**config.mk**
```make
export PLATFORM = asap7
export DESIGN_NAME = sign_restore_serial_flat
export DESIGN_NICKNAME = d
export VERILOG_FILES = /design/src/rtl/sign_restore_pkg.sv /design/src/rtl/sign_restore_serial_if.sv /design/src/rtl/serial_twos_cell.sv /design/src/rtl/sign_restore_serial.sv /design/src/flat_wrapper.sv
export SDC_FILE = /design/constraint.sdc
export NUM_CORES = 1
export LEC_CHECK = 0
export ABC_AREA = 0
export ABC_CLOCK_PERIOD_IN_PS = 300
export BUFFER_PORTS_ARGS = -buffer_cell BUFx2_ASAP7_75t_R
export CORE_MARGIN = 1
export CORE_UTILIZATION = 55
export CORNER = TC
export CTS_CLUSTER_DIAMETER = 40
export DETAILED_ROUTE_END_ITERATION = 12
export GPL_ROUTABILITY_DRIVEN = 0
export PLACE_DENSITY = 0.79
export REMOVE_ABC_BUFFERS = 1
export SYNTH_ARGS = -nofsm -noshare
export SYNTH_HDL_FRONTEND = slang
export SYNTH_SLANG_ARGS = --single-unit
```
**constraint.sdc**
```tcl
# times in ps, capacitances in fF
create_clock -name clk -period 300 [get_ports clk]
set_input_delay 75 -clock clk [delete_from_list [all_inputs] [get_ports clk]]
set_output_delay 75 -clock clk [all_outputs]
set_load 1 [all_outputs]
```
**src/rtl/sign_restore_pkg.sv**
```systemverilog
// Shared types and helpers for the bit-serial sign-magnitude to two's-complement
// converter. The optional saturation path is enabled by SIGN_RESTORE_SAT_EN.
package sign_restore_pkg;

    localparam int DEFAULT_WIDTH = 6;

    typedef enum logic [1:0] {
        IDLE  = 2'd0,
        SHIFT = 2'd1,
        DONE  = 2'd2
    } state_t;

    // Saturation value for a given sign: most positive (0 then all ones) or
    // most negative (1 then all zeros). Returned right-aligned in 32 bits.
    function automatic logic [31:0] sat_value(input logic sign, input int unsigned width);
        logic [31:0] one;
        logic [31:0] r;
        one = 32'd1;
        r   = one << (width - 32'd1);
        if (!sign) begin
            r = r - 32'd1;
        end else begin
            r = r;
        end
        return r;
    endfunction

endpackage

```
**src/rtl/sign_restore_serial_if.sv**
```systemverilog
// Handshake bundle for sign_restore_serial: input side (in_valid/in_ready,
// mag, sign) and output side (out_valid/out_ready, y, overflow).
interface sign_restore_serial_if #(
    parameter int WIDTH = sign_restore_pkg::DEFAULT_WIDTH
);
    logic             in_valid;
    logic             in_ready;
    logic [WIDTH-1:0] mag;
    logic             sign;
    logic             out_valid;
    logic             out_ready;
    logic [WIDTH-1:0] y;
    logic             overflow;

    // Producer/consumer side: drives the request and the output acceptance.
    modport master (
        output in_valid, mag, sign, out_ready,
        input  in_ready, out_valid, y, overflow
    );

    // Converter side.
    modport slave (
        input  in_valid, mag, sign, out_ready,
        output in_ready, out_valid, y, overflow
    );
endinterface

```
**src/rtl/serial_twos_cell.sv**
```systemverilog
// One-bit serial negation cell: bits pass unchanged until the first one has
// been seen, after which they are inverted when the sign requests negation.
module serial_twos_cell (
    input  logic clk,
    input  logic rst,
    input  logic clear,
    input  logic en,
    input  logic b,
    input  logic sign,
    output logic out_bit
);
    logic seen_one;

    // Output bit mapping; the first one itself is copied, later bits flip.
    always_comb begin
        out_bit = b;
        if (sign && seen_one) begin
            out_bit = ~b;
        end else begin
            out_bit = b;
        end
    end

    // Remember whether a one has already gone past in this transaction.
    always_ff @(posedge clk) begin
        if (rst || clear) begin
            seen_one <= 1'b0;
        end else if (en) begin
            seen_one <= seen_one | b;
        end else begin
            seen_one <= seen_one;
        end
    end
endmodule

```
**src/rtl/sign_restore_serial.sv**
```systemverilog
// Bit-serial sign-magnitude to two's-complement converter, LSB first.
// Optional macro SIGN_RESTORE_SAT_EN: saturate y on overflow instead of wrapping.
module sign_restore_serial
    import sign_restore_pkg::*;
#(
    parameter int WIDTH = DEFAULT_WIDTH
) (
    input logic                  clk,
    input logic                  rst,
    sign_restore_serial_if.slave bus
);
    localparam int CNT_W = (WIDTH > 2) ? $clog2(WIDTH) : 1;
    localparam logic [CNT_W-1:0] LAST_CNT = CNT_W'(WIDTH - 1);

    state_t           state;
    logic [WIDTH-1:0] sr;
    logic [CNT_W-1:0] cnt;
    logic             sign_q;
    logic             in_ready;
    logic             out_valid;
    logic [WIDTH-1:0] y;
    logic             overflow;

    logic             load;
    logic             shift_en;
    logic             out_bit;
    logic             ovf_calc;
    logic [WIDTH-1:0] shifted;
    logic [WIDTH-1:0] y_final;
`ifdef SIGN_RESTORE_SAT_EN
    logic [31:0]      sat_full;
`endif

    assign bus.in_ready  = in_ready;
    assign bus.out_valid = out_valid;
    assign bus.y         = y;
    assign bus.overflow  = overflow;

    // Accept and shift strobes, plus the overflow verdict for the incoming magnitude.
    always_comb begin
        load     = (state == IDLE) && bus.in_valid && in_ready;
        shift_en = (state == SHIFT);
        ovf_calc = bus.mag[WIDTH-1];
        if (bus.sign) begin
            ovf_calc = bus.mag[WIDTH-1] & (|bus.mag[WIDTH-2:0]);
        end else begin
            ovf_calc = bus.mag[WIDTH-1];
        end
    end

    serial_twos_cell u_cell (
        .clk     (clk),
        .rst     (rst),
        .clear   (load),
        .en      (shift_en),
        .b       (sr[0]),
        .sign    (sign_q),
        .out_bit (out_bit)
    );

    // Value the shift register will hold after the final shift, with optional saturation.
    always_comb begin
        shifted = {out_bit, sr[WIDTH-1:1]};
        y_final = shifted;
`ifdef SIGN_RESTORE_SAT_EN
        sat_full = sat_value(sign_q, WIDTH);
        if (overflow) begin
            y_final = sat_full[WIDTH-1:0];
        end else begin
            y_final = shifted;
        end
`endif
    end

    // Control FSM with shift register, counter and registered handshake outputs.
    always_ff @(posedge clk) begin
        if (rst) begin
            state     <= IDLE;
            sr        <= {WIDTH{1'b0}};
            cnt       <= {CNT_W{1'b0}};
            sign_q    <= 1'b0;
            in_ready  <= 1'b1;
            out_valid <= 1'b0;
            y         <= {WIDTH{1'b0}};
            overflow  <= 1'b0;
        end else begin
            case (state)
                IDLE: begin
                    if (load) begin
                        sr       <= bus.mag;
                        sign_q   <= bus.sign;
                        cnt      <= {CNT_W{1'b0}};
                        overflow <= ovf_calc;
                        in_ready <= 1'b0;
                        state    <= SHIFT;
                    end else begin
                        state <= IDLE;
                    end
                end
                SHIFT: begin
                    sr  <= shifted;
                    cnt <= cnt + CNT_W'(1);
                    if (cnt == LAST_CNT) begin
                        y         <= y_final;
                        out_valid <= 1'b1;
                        state     <= DONE;
                    end else begin
                        state <= SHIFT;
                    end
                end
                DONE: begin
                    if (bus.out_ready) begin
                        out_valid <= 1'b0;
                        in_ready  <= 1'b1;
                        state     <= IDLE;
                    end else begin
                        state <= DONE;
                    end
                end
                default: begin
                    out_valid <= 1'b0;
                    in_ready  <= 1'b1;
                    state     <= IDLE;
                end
            endcase
        end
    end
endmodule

```
**src/flat_wrapper.sv**
```systemverilog
// flat-port wrapper written by rule: the top's interface ports become plain ports
module sign_restore_serial_flat import sign_restore_pkg::*;
#(
    parameter int WIDTH = DEFAULT_WIDTH
)
  (clk, rst, bus_in_valid, bus_mag, bus_sign, bus_out_ready, bus_in_ready, bus_out_valid, bus_y, bus_overflow);
  sign_restore_serial_if #(.WIDTH(WIDTH)) bus_i ();
  input logic clk;
  input logic rst;
  input wire logic [$bits(bus_i.in_valid)-1:0] bus_in_valid;
  input wire logic [$bits(bus_i.mag)-1:0] bus_mag;
  input wire logic [$bits(bus_i.sign)-1:0] bus_sign;
  input wire logic [$bits(bus_i.out_ready)-1:0] bus_out_ready;
  output wire logic [$bits(bus_i.in_ready)-1:0] bus_in_ready;
  output wire logic [$bits(bus_i.out_valid)-1:0] bus_out_valid;
  output wire logic [$bits(bus_i.y)-1:0] bus_y;
  output wire logic [$bits(bus_i.overflow)-1:0] bus_overflow;
  assign bus_i.in_valid = bus_in_valid;
  assign bus_i.mag = bus_mag;
  assign bus_i.sign = bus_sign;
  assign bus_i.out_ready = bus_out_ready;
  assign bus_in_ready = bus_i.in_ready;
  assign bus_out_valid = bus_i.out_valid;
  assign bus_y = bus_i.y;
  assign bus_overflow = bus_i.overflow;
  sign_restore_serial #(.WIDTH(WIDTH)) u_core (.clk(clk), .rst(rst), .bus(bus_i));
endmodule
```
# Word-level counts from Yosys, hierarchy flattened
# Index checks and enable logic that the tools add are counted.
dict set report word_totals {
  output_inout_bits 9
  regBits 22
}
dict set report op_classes {
  n_eq_ne 6
  muxes 16
  n_addsub 1
  n_bitwise 5
  n_reduce_logical 12
}
# op n
set ops {}
lappend ops {{$pmux 6 s2} 1}
lappend ops {{$mux 1} 7}
lappend ops {{$mux 6} 1}
lappend ops {{$ne 2x2->1 const B} 3}
lappend ops {{$pmux 1 s3} 2}
lappend ops {{$pmux 2 s3} 1}
lappend ops {{$pmux 3 s2} 1}
lappend ops {{$reduce_and 2->1} 3}
lappend ops {{$reduce_and 3->1} 2}
lappend ops {{$reduce_or 5->1} 1}
lappend ops {{$mux 2} 2}
lappend ops {{$add 3x1->3 const B} 1}
lappend ops {{$eq 3x3->1 const B} 1}
lappend ops {{$logic_and 1x1->1} 3}
lappend ops {{$mux 3} 1}
lappend ops {{$not 1->1} 3}
lappend ops {{$eq 2x1->1 const B} 1}
lappend ops {{$eq 2x2->1 const B} 1}
lappend ops {{$logic_not 2->1} 1}
lappend ops {{$reduce_bool 2->1} 1}
lappend ops {{$and 1x1->1} 1}
lappend ops {{$logic_or 1x1->1} 1}
lappend ops {{$or 1x1->1} 1}

# Longest topological paths before layout
# Gate-level depths: netlist of the first run.
dict set report logic_depth {
  word_depth 5
  ltp_mapped 5
  mapped_depth_nobuf 4
}

# Modules after synthesis
# From an unflattened synthesis of the first run, not the netlist that was laid out.
dict set report unflattened {
  hier_cells 114
  area_unflattened_um2 14.682
}
# module cells_per_inst seq_area_each_um2 area_per_inst_um2 n_inst
set modules_own_cells {}
lappend modules_own_cells {sign_restore_serial 108 6.124 13.749 1}
lappend modules_own_cells {serial_twos_cell 6 0.292 0.933 1}

# Worst setup path after synthesis of the first run
# OpenSTA, ideal clock, no wires.
dict set report synth_timing {
  path_kind {register -> register}
  startpoint {register u_core.state[1]}
  endpoint {register u_core.y[0] (netlist: u_core.bus.y[0])}
  path_slack_ps 78.9
  setup_time_ps 20.1
  path_stages_with_launch 6
  arrival_time_ps 201.0
  period_less_slack_ps 221.1
  t_required_ps 279.9
  cell_sequence {DFFHQNx1 -> INVx2 -> OR5x1 -> BUFx6f -> NAND2x1 -> OA211x2}
}
dict set report synth_via {
  elab_chain_len 2
}
# element line
set synth_lines {}
lappend synth_lines {{from (decl)} sign_restore_serial.sv:15} ;# state_t state;
lappend synth_lines {{from (signal assigned)} sign_restore_serial.sv:78} ;# state <= IDLE;
lappend synth_lines {{from (signal assigned)} sign_restore_serial.sv:95} ;# state <= SHIFT;
lappend synth_lines {{from (signal assigned)} sign_restore_serial.sv:97} ;# state <= IDLE;
lappend synth_lines {{$eq 2x1->1} sign_restore_serial.sv:87} ;# case (state)
lappend synth_lines {{$reduce_and 2->1 (no line)} -}
lappend synth_lines {{to (signal assigned)} sign_restore_serial.sv:84} ;# y <= {WIDTH{1'b0}};
lappend synth_lines {{to (signal assigned)} sign_restore_serial.sv:104} ;# y <= y_final;
lappend synth_lines {{to (decl)} sign_restore_serial.sv:21} ;# logic [WIDTH-1:0] y;
# Every way passes these cells.
# A chain may end at the register's enable or synchronous reset.

# Worst setup path in the final report of the first run
dict set report layout_timing {
  startpoint {register u_core.cnt[1]}
  endpoint {register u_core.out_valid (netlist: u_core.bus.out_valid)}
}
dict set report layout_via {
  elab_chain_len 3
}
# element line
set layout_lines {}
lappend layout_lines {{from (decl)} sign_restore_serial.sv:17} ;# logic [CNT_W-1:0] cnt;
lappend layout_lines {{from (signal assigned)} sign_restore_serial.sv:80} ;# cnt <= {CNT_W{1'b0}};
lappend layout_lines {{from (signal assigned)} sign_restore_serial.sv:92} ;# cnt <= {CNT_W{1'b0}};
lappend layout_lines {{from (signal assigned)} sign_restore_serial.sv:102} ;# cnt <= cnt + CNT_W'(1);
lappend layout_lines {{$eq 3x3->1} sign_restore_serial.sv:103} ;# if (cnt == LAST_CNT) begin
lappend layout_lines {{$ne 2x2->1 (no line)} -}
lappend layout_lines {{$reduce_and 3->1 (no line)} -}
lappend layout_lines {{to (signal assigned)} sign_restore_serial.sv:105} ;# out_valid <= 1'b1;
lappend layout_lines {{to (signal assigned)} sign_restore_serial.sv:113} ;# out_valid <= 1'b0;
lappend layout_lines {{to (signal assigned)} sign_restore_serial.sv:121} ;# out_valid <= 1'b0;
lappend layout_lines {{to (decl)} sign_restore_serial.sv:20} ;# logic out_valid;
# Every way passes these cells.

==> impl_results.md, run 1 <==
- CTS tree: built
- Warnings, synthesis: 1
- Clock share of power: 21.9%
- Starting density of the core: 57.7%
- Grt ovf: 0
- Vias post-DR: 1,221
- Switching power: 44.1 uW
- Vias/cell: 6.75
- Detailed Route Iter0 Violations: 40
- Top Ports: 20
- Yosys reg bits: 22
- Achievable frequency: 3930 MHz
- Sw Ratio: 27.4%
- Final #Nets: 156
- Fraction of layout cells with a size suffix above 1: 32.9%
- Fillers: 150
- Setup Buffers After CTS: 0
- DRT antenna net count: 0
- Routed wire length: 300 um
- Total GRT Usage: 7.32%
- HP Class: in2reg
- Peak supply drop: 4.77 mV
- Sum of negative setup slack: 0 ps
- Die width: 7.31 um
- Vias in the first global route: 1,187
- Reg2Reg Depth: 4
- FF+latch area: 6.42 sq um
- Most frequent cells in the layout: BUFx2, DFFHQNx1, INVx1, OA211x2, NAND2x1
- Startpoint Class: flip-flop
- DRC viols: 0
- Reg clk slew, reported paths: 34 ps
- Synth cell types: 25
- Largest net degree at the start of global routing: 17
- Internal power: 117 uW
- Register share of total power: 59.2%
- Req. time, crit path: 336 ps
- Multi-input gate area: 7.39 sq um
- Status: complete, no violations
- Die Footprint: 53.4 sq um
- Period minus WS final: 254 ps
- Synthesized cell area: 15.5 sq um
- First-pass GRT wire length: 493 um
- CP Data Arrival Time: 290 ps
- Final setup fails: 0
- Max-slew violation count: 0
- Port buffer count: 19
- Unrepaired setup endpoints after global routing: no
- Worst setup EP type: flip-flop
- Combinational Power Share: 18.9%
- Tightest Pin Transition: 102 ps
- Clock sinks: 22
- Detailed placement HPWL: 227 um
- # resized after CTS: 0
- Total inserted antenna cells: 0
- P_leak: 15.1 nW
- WL/cell: 1.66 um
- Drt pass-1 iters: 2
- Worst R2R Setup Slack: 46 ps
- Fin. Hold Viols: 0
- Avg Synthesized Cell Area: 0.125 sq um
- Rows: 19
- Hold Crit Depth: 2
- Max_cap viols: 0
- CTS hold repair buffers: 0
- Total CTS buffers: 3
- Die height: 7.31 um
- Synthesized instance count: 124
- Fin crit share: 84.7%
- CTS root buffer: BUFx2
- Hold_ws: 43.6 ps
- Slew HR: 68.0%
- Share of the yosys chip area belonging to registers: 41.4%
- H-tree Lvls: 1
- Core Box Area: 26.9 sq um
- Clock skew: 3.98 ps
- Clock Path Buffers: 2
- Pwr Density: 9010 mW/mm^2
- Clock Latency Late Sink: 47 ps
- Critical path peak fanout: 12
- Synth-to-layout area growth: 15.3%
- CP Class: reg2reg
[path summary, 6_finish.rpt]
| path | start | endpoint |
|---|---|---|
| setup / recovery | u_core.cnt[1] | u_core.bus.out_valid |
| hold / removal | rst | u_core.cnt[0] |
| setup reg to reg | u_core.cnt[1] | u_core.bus.out_valid |
| hold reg to reg | u_core.sr[1] | u_core.sr[0] |
[worst max-delay path, cell delays in order (launching register included)]
cell	delay, ps
DFFHQNx1	67
INVx1	19
OR5x1	84
OA211x2	62
NOR2x1	11
[per-layer routing]
layer / wire [um] / share of wire, % / GRT usage, % / vias to the layer above
M1: - / - / - / 472
M2: 104 / 35 / 15.7 / 630
M3: 149 / 50 / 14.7 / 102
M4: 32 / 11 / 2.44 / 17
M5: 13 / 4.3 / 2.82 / 0
M6: 0 / 0 / 0 / 0
M7: 0 / 0 / 0 / -
[final cells by class]
class	instances	area share, %
flip-flops and latches	22	35.9
repair buffers	22	9.22
multi-input cells	72	41.4
well taps	38	6.20
inverters	24	6.12
clock buffers	3	1.22
[flip-flops by register name, indices dropped and copies added (netlist names)]
register,count
u_core.state,2
u_core.bus.overflow,1
u_core.bus.y,6
u_core.bus.out_valid,1
u_core.cnt,3
u_core.u_cell.seen_one,1
u_core.sr,6
u_core.sign_q,1
u_core.bus.in_ready,1
[synthesized netlist by cell type, drive strengths merged]
library cell | instances | share of area (%)
AO32 | 4 | 3.0
AND4 | 5 | 3.5
OA21 | 3 | 2.0
NOR2 | 3 | 1.7
OR4 | 2 | 1.3
AO33 | 1 | 0.94
XNOR2 | 1 | 1.0
DFFHQN | 22 | 41
OA211 | 11 | 8.3
AND2 | 1 | 0.56
AOI211 | 2 | 2.3
BUF | 6 | 3.9
INV | 24 | 7.1
AO221 | 1 | 0.94
OR5 | 1 | 0.75
OR3 | 9 | 5.1
AND3 | 6 | 3.4
NAND2 | 10 | 5.6
AOI21 | 1 | 0.75
AO21 | 9 | 5.1
OAI21 | 2 | 1.5
[cell families (layout without fill, tap and decap cells)]
family | count (synthesis) | after routing | synth area share, %
AND/OR/NAND/NOR | 37 | 37 | 21.9
flip-flops | 22 | 22 | 41.4
buffers and inverters | 30 | 49 | 10.9
AO/OA/AOI/OAI | 34 | 34 | 24.7
XOR/XNOR | 1 | 1 | 1.03
[power by group through the flow]
| stage | Sequential (mW) | Clock [mW] | Combinational (mW) |
|---|---|---|---|
| after floorplan | 0.0996 | 0 | 0.0217 |
| after global placement | 0.0992 | 0 | 0.0297 |
| after detailed placement | 0.0993 | 0 | 0.0301 |
| after CTS | 0.0954 | 0.0358 | 0.0303 |
| after global routing | 0.0956 | 0.0388 | 0.0317 |
| final | 0.0954 | 0.0352 | 0.0305 |
[per-stage QoR]
stage	cell area, sq um	utilization (%)	instances	worst slack [ps]	total power, mW
floorplan	14.9	-	118	20.6	0.121
global placement	17.7	65.7	178	46.1	0.129
detailed placement	17.7	65.7	178	44.8	0.129
CTS	17.9	66.5	181	46.8	0.161
global route	17.9	66.5	181	38.1	0.166
finish	17.9	66.5	181	45.8	0.161
(Power assumes the default switching activity.)
==> inputs of run 2 (changes only) <==
Settings changed: ABC_CLOCK_PERIOD_IN_PS 300 to 240.
Clock period 300 ps to 240 ps, I/O delays scaled along.
==> run 2 against run 1 <==
- count of clock-buffer cells in the layout did not move
- sequential power rose by 26%
- die area did not move
- critical path depth rose by 1
==> impl_results.md, run 2 (synthesis results as in run 1) <==
- Largest net degree at the start of global routing: 14 (-3)
- Grt ovf: 0 (unchanged)
- Vias/cell: 6.26 (-7.2%)
- Period minus WS final: 221 ps (-32.8 ps)
- CTS root buffer: BUFx2
- Final setup fails: 0 (unchanged)
- P_leak: 15.9 nW (+5.5%)
- Placed inst area: 18.1 sq um (+2.5%)
- Rows: 19 (unchanged)
- DRC viols: 0 (unchanged)
- Synth-to-layout area growth: 18.6%
- Die height: 7.31 um (unchanged)
- CTS hold repair buffers: 0 (unchanged)
- Total CTS buffers: 3 (unchanged)
- Die width: 7.31 um (unchanged)
- Peak supply drop: 5.49 mV (+15%)
- Fin. Hold Viols: 0 (unchanged)
- Clock sinks: 22 (unchanged)
- Critical path peak fanout: 10 (-2)
- Req. time, crit path: 279 ps (-57 ps)
- WL/cell: 1.57 um (-5.1%)
- Startpoint Class: flip-flop
- Setup Buffers After CTS: 0 (unchanged)
- Slew HR: 73.7% (+5.7 points)
- Pre-CTS setup slack: 19.7 ps (-25.0 ps)
- HP Class: in2reg
- # resized after CTS: 0 (unchanged)
- Total inserted antenna cells: 0 (unchanged)
- Core Box Area: 26.9 sq um (unchanged)
- Drt pass-1 iters: 2 (unchanged)
- Fillers: 134 (-11%)
- FF+latch area: 6.42 sq um (unchanged)
- Routed wire length: 294 um (-2.0%)
- Final WS setup: 18.6 ps (-27.2 ps)
- Reg clk slew, reported paths: 39 ps (+5 ps)
- Final #Nets: 161 (+3.2%)
- Most frequent cells in the layout: BUFx2, DFFHQNx1, INVx1, OA211x2, NAND2x1
- Detailed Route Iter0 Violations: 15 (-63%)
- Clock skew: 4.35 ps (+0.368 ps)
- Largest regs: u_core.bus.y x6, u_core.sr x6, u_core.cnt x3
- Clock Path Buffers: 2 (unchanged)
- Design area: 18.4 sq um (+2.9%)
- Fin crit share: 92.3% (+7.5 points)
- Clock Latency Late Sink: 50 ps (+3 ps)
- Status: complete, no violations
- Top Ports: 20 (unchanged)
- Total GRT Usage: 7.25% (-0.062 points)
- DRT antenna net count: 0 (unchanged)
- Tightest Pin Transition: 84.1 ps (-18.1 ps)
- First-pass GRT wire length: 472 um (-4.3%)
- Die Footprint: 53.4 sq um (unchanged)
- Max_cap viols: 0 (unchanged)
- Multi-input gate area: 7.39 sq um (unchanged)
- CTS tree: built
- Pwr Density: 11,300 mW/mm^2 (+26%)
- Max-slew violation count: 0 (unchanged)
- CP Data Arrival Time: 260 ps (-29 ps)
- Vias post-DR: 1,171 (-4.1%)
- CP Class: reg2reg
- Worst setup EP type: flip-flop
- Detailed placement HPWL: 234 um (+3.4%)
- Port buffer count: 19 (unchanged)
- Vias in the first global route: 1,121 (-5.6%)
- Achievable frequency: 4520 MHz (+15%)
- Unrepaired setup endpoints after global routing: no
- H-tree Lvls: 1 (unchanged)
- Fraction of layout cells with a size suffix above 1: 35.6% (+2.7 points)
- Starting density of the core: 57.7% (unchanged)
## run 2: per-stage QoR
| step | hold WS, ps | setup TNS (ps) | power (mW) | instances | utilization [%] |
|---|---|---|---|---|---|
| final | 34.9 | 0 | 0.208 | 187 | 68.4 |
| after global routing | 33.5 | 0 | 0.213 | 187 | 68.4 |
| after floorplan | 54.7 | -150 | 0.152 | 118 | - |
| after detailed placement | 64.0 | 0 | 0.163 | 183 | 67.3 |
| after global placement | 63.7 | 0 | 0.163 | 183 | 67.3 |
| after CTS | 34.8 | 0 | 0.208 | 187 | 68.4 |
## run 2: layout make-up
cell class,instances,share of cell area (%)
sequential,22,34.9
clock buffer,3,1.19
timing repair buffer,27,11.3
inverter,24,5.95
tap,38,6.03
clock inverter,1,0.397
multi-input combinational,72,40.2
## run 2: final timing paths
kind | startpoint | to | slack, ps | depth (start not counted)
hold / removal | rst | u_core.cnt[0] | 35 | 3
hold reg to reg | u_core.sr[1] | u_core.sr[0] | 65 | 1
setup reg to reg | u_core.cnt[1] | u_core.bus.y[1] | 19 | 5
setup / recovery | u_core.cnt[1] | u_core.bus.y[1] | 19 | 5
## run 2: critical path, cell delays in order, from the launching register on
cell	delay, ps
DFFHQNx1	68
INVx1	18
OR5x1	52
BUFx3	32
NAND2x1	13
OA211x2	27
## run 2: report_power, final
part | internal [mW] | total [mW] | leakage (nW) | switching (mW)
combinational | 0.0191 | 0.0388 | 10.8 | 0.0197
sequential | 0.115 | 0.120 | 4.89 | 0.00433
clock | 0.0148 | 0.0499 | 0.281 | 0.0351
total | 0.149 | 0.208 | 15.9 | 0.0591
## run 2: layer usage
layer / wire length, um / global-route usage [%] / vias to the layer above
M1: - / - / 483
M2: 105 / 14.4 / 599
M3: 144 / 15.2 / 71
M4: 28 / 2.27 / 18
M5: 15 / 3.57 / 0
M6: 0 / 0 / 0
M7: 0 / 0 / -
==> inputs of run 3 (changes only) <==
Settings changed: CTS_BUF_LIST set to BUFx4_ASAP7_75t_R, PLACE_DENSITY 0.79 to 0.78.
==> run 3 against run 2 <==
- clock skew is 1.8 ps lower
- non-clock buffer count stayed put
- wire length stayed put
- clock power is 14% higher
- count of clock-buffer cells in the layout stayed put
- hold slack better by 0.99 ps
- cell count stayed put
- sequential power hardly changed
==> impl_results.md, run 3 (synthesis results as in run 1) <==
- Status: complete, no violations
- Core Box Area: 26.9 sq um (unchanged)
- Max_cap viols: 0 (unchanged)
- CP Class: reg2reg
- Critical-path top delay cell: DFFHQNx1
- Reg2Reg Depth: 5 (unchanged)
- Max-slew violation count: 0 (unchanged)
- Sw Ratio: 26.5% (-1.9 points)
- Clock Path Buffers: 2 (unchanged)
- Pre-CTS setup slack: 17.5 ps (-2.25 ps)
- DRC viols: 0 (unchanged)
- Most common cell after layout, fill and taps aside: DFFHQNx1
- Drt pass-1 iters: 4 (+2)
- CTS tree: built
- Most frequent cells in the layout: DFFHQNx1, INVx1, BUFx2, OA211x2, NAND2x1
- Total GRT Usage: 7.15% (-0.10 points)
- Clock skew: 2.55 ps (-1.80 ps)
- Die width: 7.31 um (unchanged)
- Reg2Reg Launch Point: u_core.cnt[1]
- Worst R2R Setup Slack: 17 ps (about the same)
- Clock Latency Late Sink: 52 ps (+3 ps)
- Final setup fails: 0 (unchanged)
- Fraction of layout cells with a size suffix above 1: 35.6% (unchanged)
- Clock share of power: 26.4% (+2.4 points)
- Final WS setup: 17.5 ps (-1.09 ps)
- Detailed placement HPWL: 234 um (-0.21%)
- First-pass GRT wire length: 483 um (+2.3%)
- HP Class: in2reg
- Starting density of the core: 57.7% (unchanged)
- CTS root buffer: BUFx4
- Vias post-DR: 1,195 (+2.0%)
- Largest regs: u_core.bus.y x6, u_core.sr x6, u_core.cnt x3
- Grt ovf: 0 (unchanged)
- Unrepaired setup endpoints after global routing: no
- Period minus WS final: 223 ps (+1.09 ps)
- Total CTS buffers: 3 (unchanged)
- Total inserted antenna cells: 0 (unchanged)
- Switching power: 57.2 uW (-3.2%)
- Min-Delay Startpoint: rst
- Achievable frequency: 4490 MHz (-0.49%)
- Internal power: 158 uW (+6.2%)
- Top Ports: 20 (unchanged)
- Pwr Density: 11,700 mW/mm^2 (+3.1%)
- Vias/cell: 6.39 (+2.0%)
- Fin crit share: 92.7% (+0.45 points)
- Combinational Power Share: 17.9% (-0.7 points)
- Peak per-stage delay on the critical path: 64 ps (-3 ps)
- Worst setup EP type: flip-flop
- Rows: 19 (unchanged)
- Synth-to-layout area growth: 19.1%
- Setup Buffers After CTS: 0 (unchanged)
- M3 routed WL: 148 um (+2.8%)
- CTS hold repair buffers: 0 (unchanged)
- Largest net degree at the start of global routing: 14 (unchanged)
- R2R Path End: u_core.bus.y[4]
- Critical Path, Cell by Cell: INVx1, OR5x1, BUFx3, NAND2x1, OA211x2
- CP Data Arrival Time: 264 ps (+3 ps)
- Detailed Route Iter0 Violations: 35 (+20)
- Die Footprint: 53.4 sq um (unchanged)
- Sum of negative setup slack: 0 ps (unchanged)
- Final Util: 68.7% (+0.27 points)
- Vias in the first global route: 1,164 (+3.8%)
- P_leak: 16.0 nW (+0.64%)
- Fillers: 160 (+19%)
- # resized after CTS: 0 (unchanged)
- Register share of total power: 55.8% (-1.6 points)
- DRT antenna net count: 0 (unchanged)
- M4 wire length: 32 um (+14%)
- Tightest Pin Transition: 83.6 ps (-0.507 ps)
- Port buffer count: 19 (unchanged)
- Hold EP: u_core.cnt[0]
- Fin. Hold Viols: 0 (unchanged)
- Req. time, crit path: 281 ps (+2 ps)
- Startpoint Class: flip-flop
- Reg clk slew, reported paths: 24 ps (-15 ps)
- Final #Nets: 161 (unchanged)
- Slew HR: 73.9% (+0.16 points)
- Clock sinks: 22 (unchanged)
- H-tree Lvls: 1 (unchanged)
- WL/cell: 1.57 um (unchanged)
- Hold Crit Depth: 3 (unchanged)
- M2 wire length: 106 um (+0.95%)
- Critical path peak fanout: 10 (unchanged)
- Die height: 7.31 um (unchanged)
- Peak supply drop: 5.22 mV (-5.0%)
- Routed wire length: 294 um (unchanged)
run 3: final cells by class:
type | instances | area [sq um] | area share [%]
multi-input cells | 72 | 7.39 | 40.0
flip-flops and latches | 22 | 6.42 | 34.8
repair buffers | 27 | 2.08 | 11.3
well taps | 38 | 1.11 | 6.00
inverters | 24 | 1.09 | 5.92
clock buffers | 3 | 0.306 | 1.66
clock inverters | 1 | 0.0583 | 0.316
run 3: worst max-delay path, delay by kind of cell, from the launching register on:
kind | cells | cell delay [ps]
and+or+nand+nor | 2 | 67
DFF | 1 | 64
AOI/OAI and AO/OA | 1 | 28
buffers and inverters | 2 | 51
run 3: through the flow:
stage | cell area, sq um | cells | power (mW) | hold slack [ps]
floorplan | 14.9 | 118 | 0.152 | 54.7
global placement | 18.1 | 183 | 0.162 | 62.0
detailed placement | 18.1 | 183 | 0.163 | 59.7
CTS | 18.5 | 187 | 0.216 | 36.5
global route | 18.5 | 187 | 0.222 | 36.5
finish | 18.5 | 187 | 0.216 | 35.9
run 3: how the worst max path moves through the flow:
stage          slack, ps             from                   end  depth (start not counted)
2_1_floorplan        -39  u_core.state[1]  u_core.bus.out_valid                          4
3_5_place_dp          17    u_core.cnt[1]       u_core.bus.y[4]                          5
6_report              17    u_core.cnt[1]       u_core.bus.y[4]                          5
5_1_grt               13    u_core.cnt[1]       u_core.bus.y[4]                          5
4_1_cts               19    u_core.cnt[1]       u_core.bus.y[4]                          5
3_3_place_gp          22    u_core.cnt[1]       u_core.bus.y[1]                          5
run 3: power groups by stage:
| stage | Clock (mW) | Combinational (mW) | Sequential [mW] |
|---|---|---|---|
| 2_1_floorplan | 0 | 0.0271 | 0.124 |
| 3_3_place_gp | 0 | 0.0378 | 0.125 |
| 3_5_place_dp | 0 | 0.0382 | 0.125 |
| 4_1_cts | 0.0577 | 0.0382 | 0.120 |
| 5_1_grt | 0.0610 | 0.0402 | 0.120 |
| 6_report | 0.0568 | 0.0386 | 0.120 |
run 3: per-layer routing:
metal  GRT usage [%]  vias up  part of all wire (%)
M7                 0        -                     0
M6                 0        0                     0
M5              1.99        0                   2.7
M4              2.68       11                    11
M3              15.4       87                    50
M2              14.7      614                    36
M1                 -      483                     -
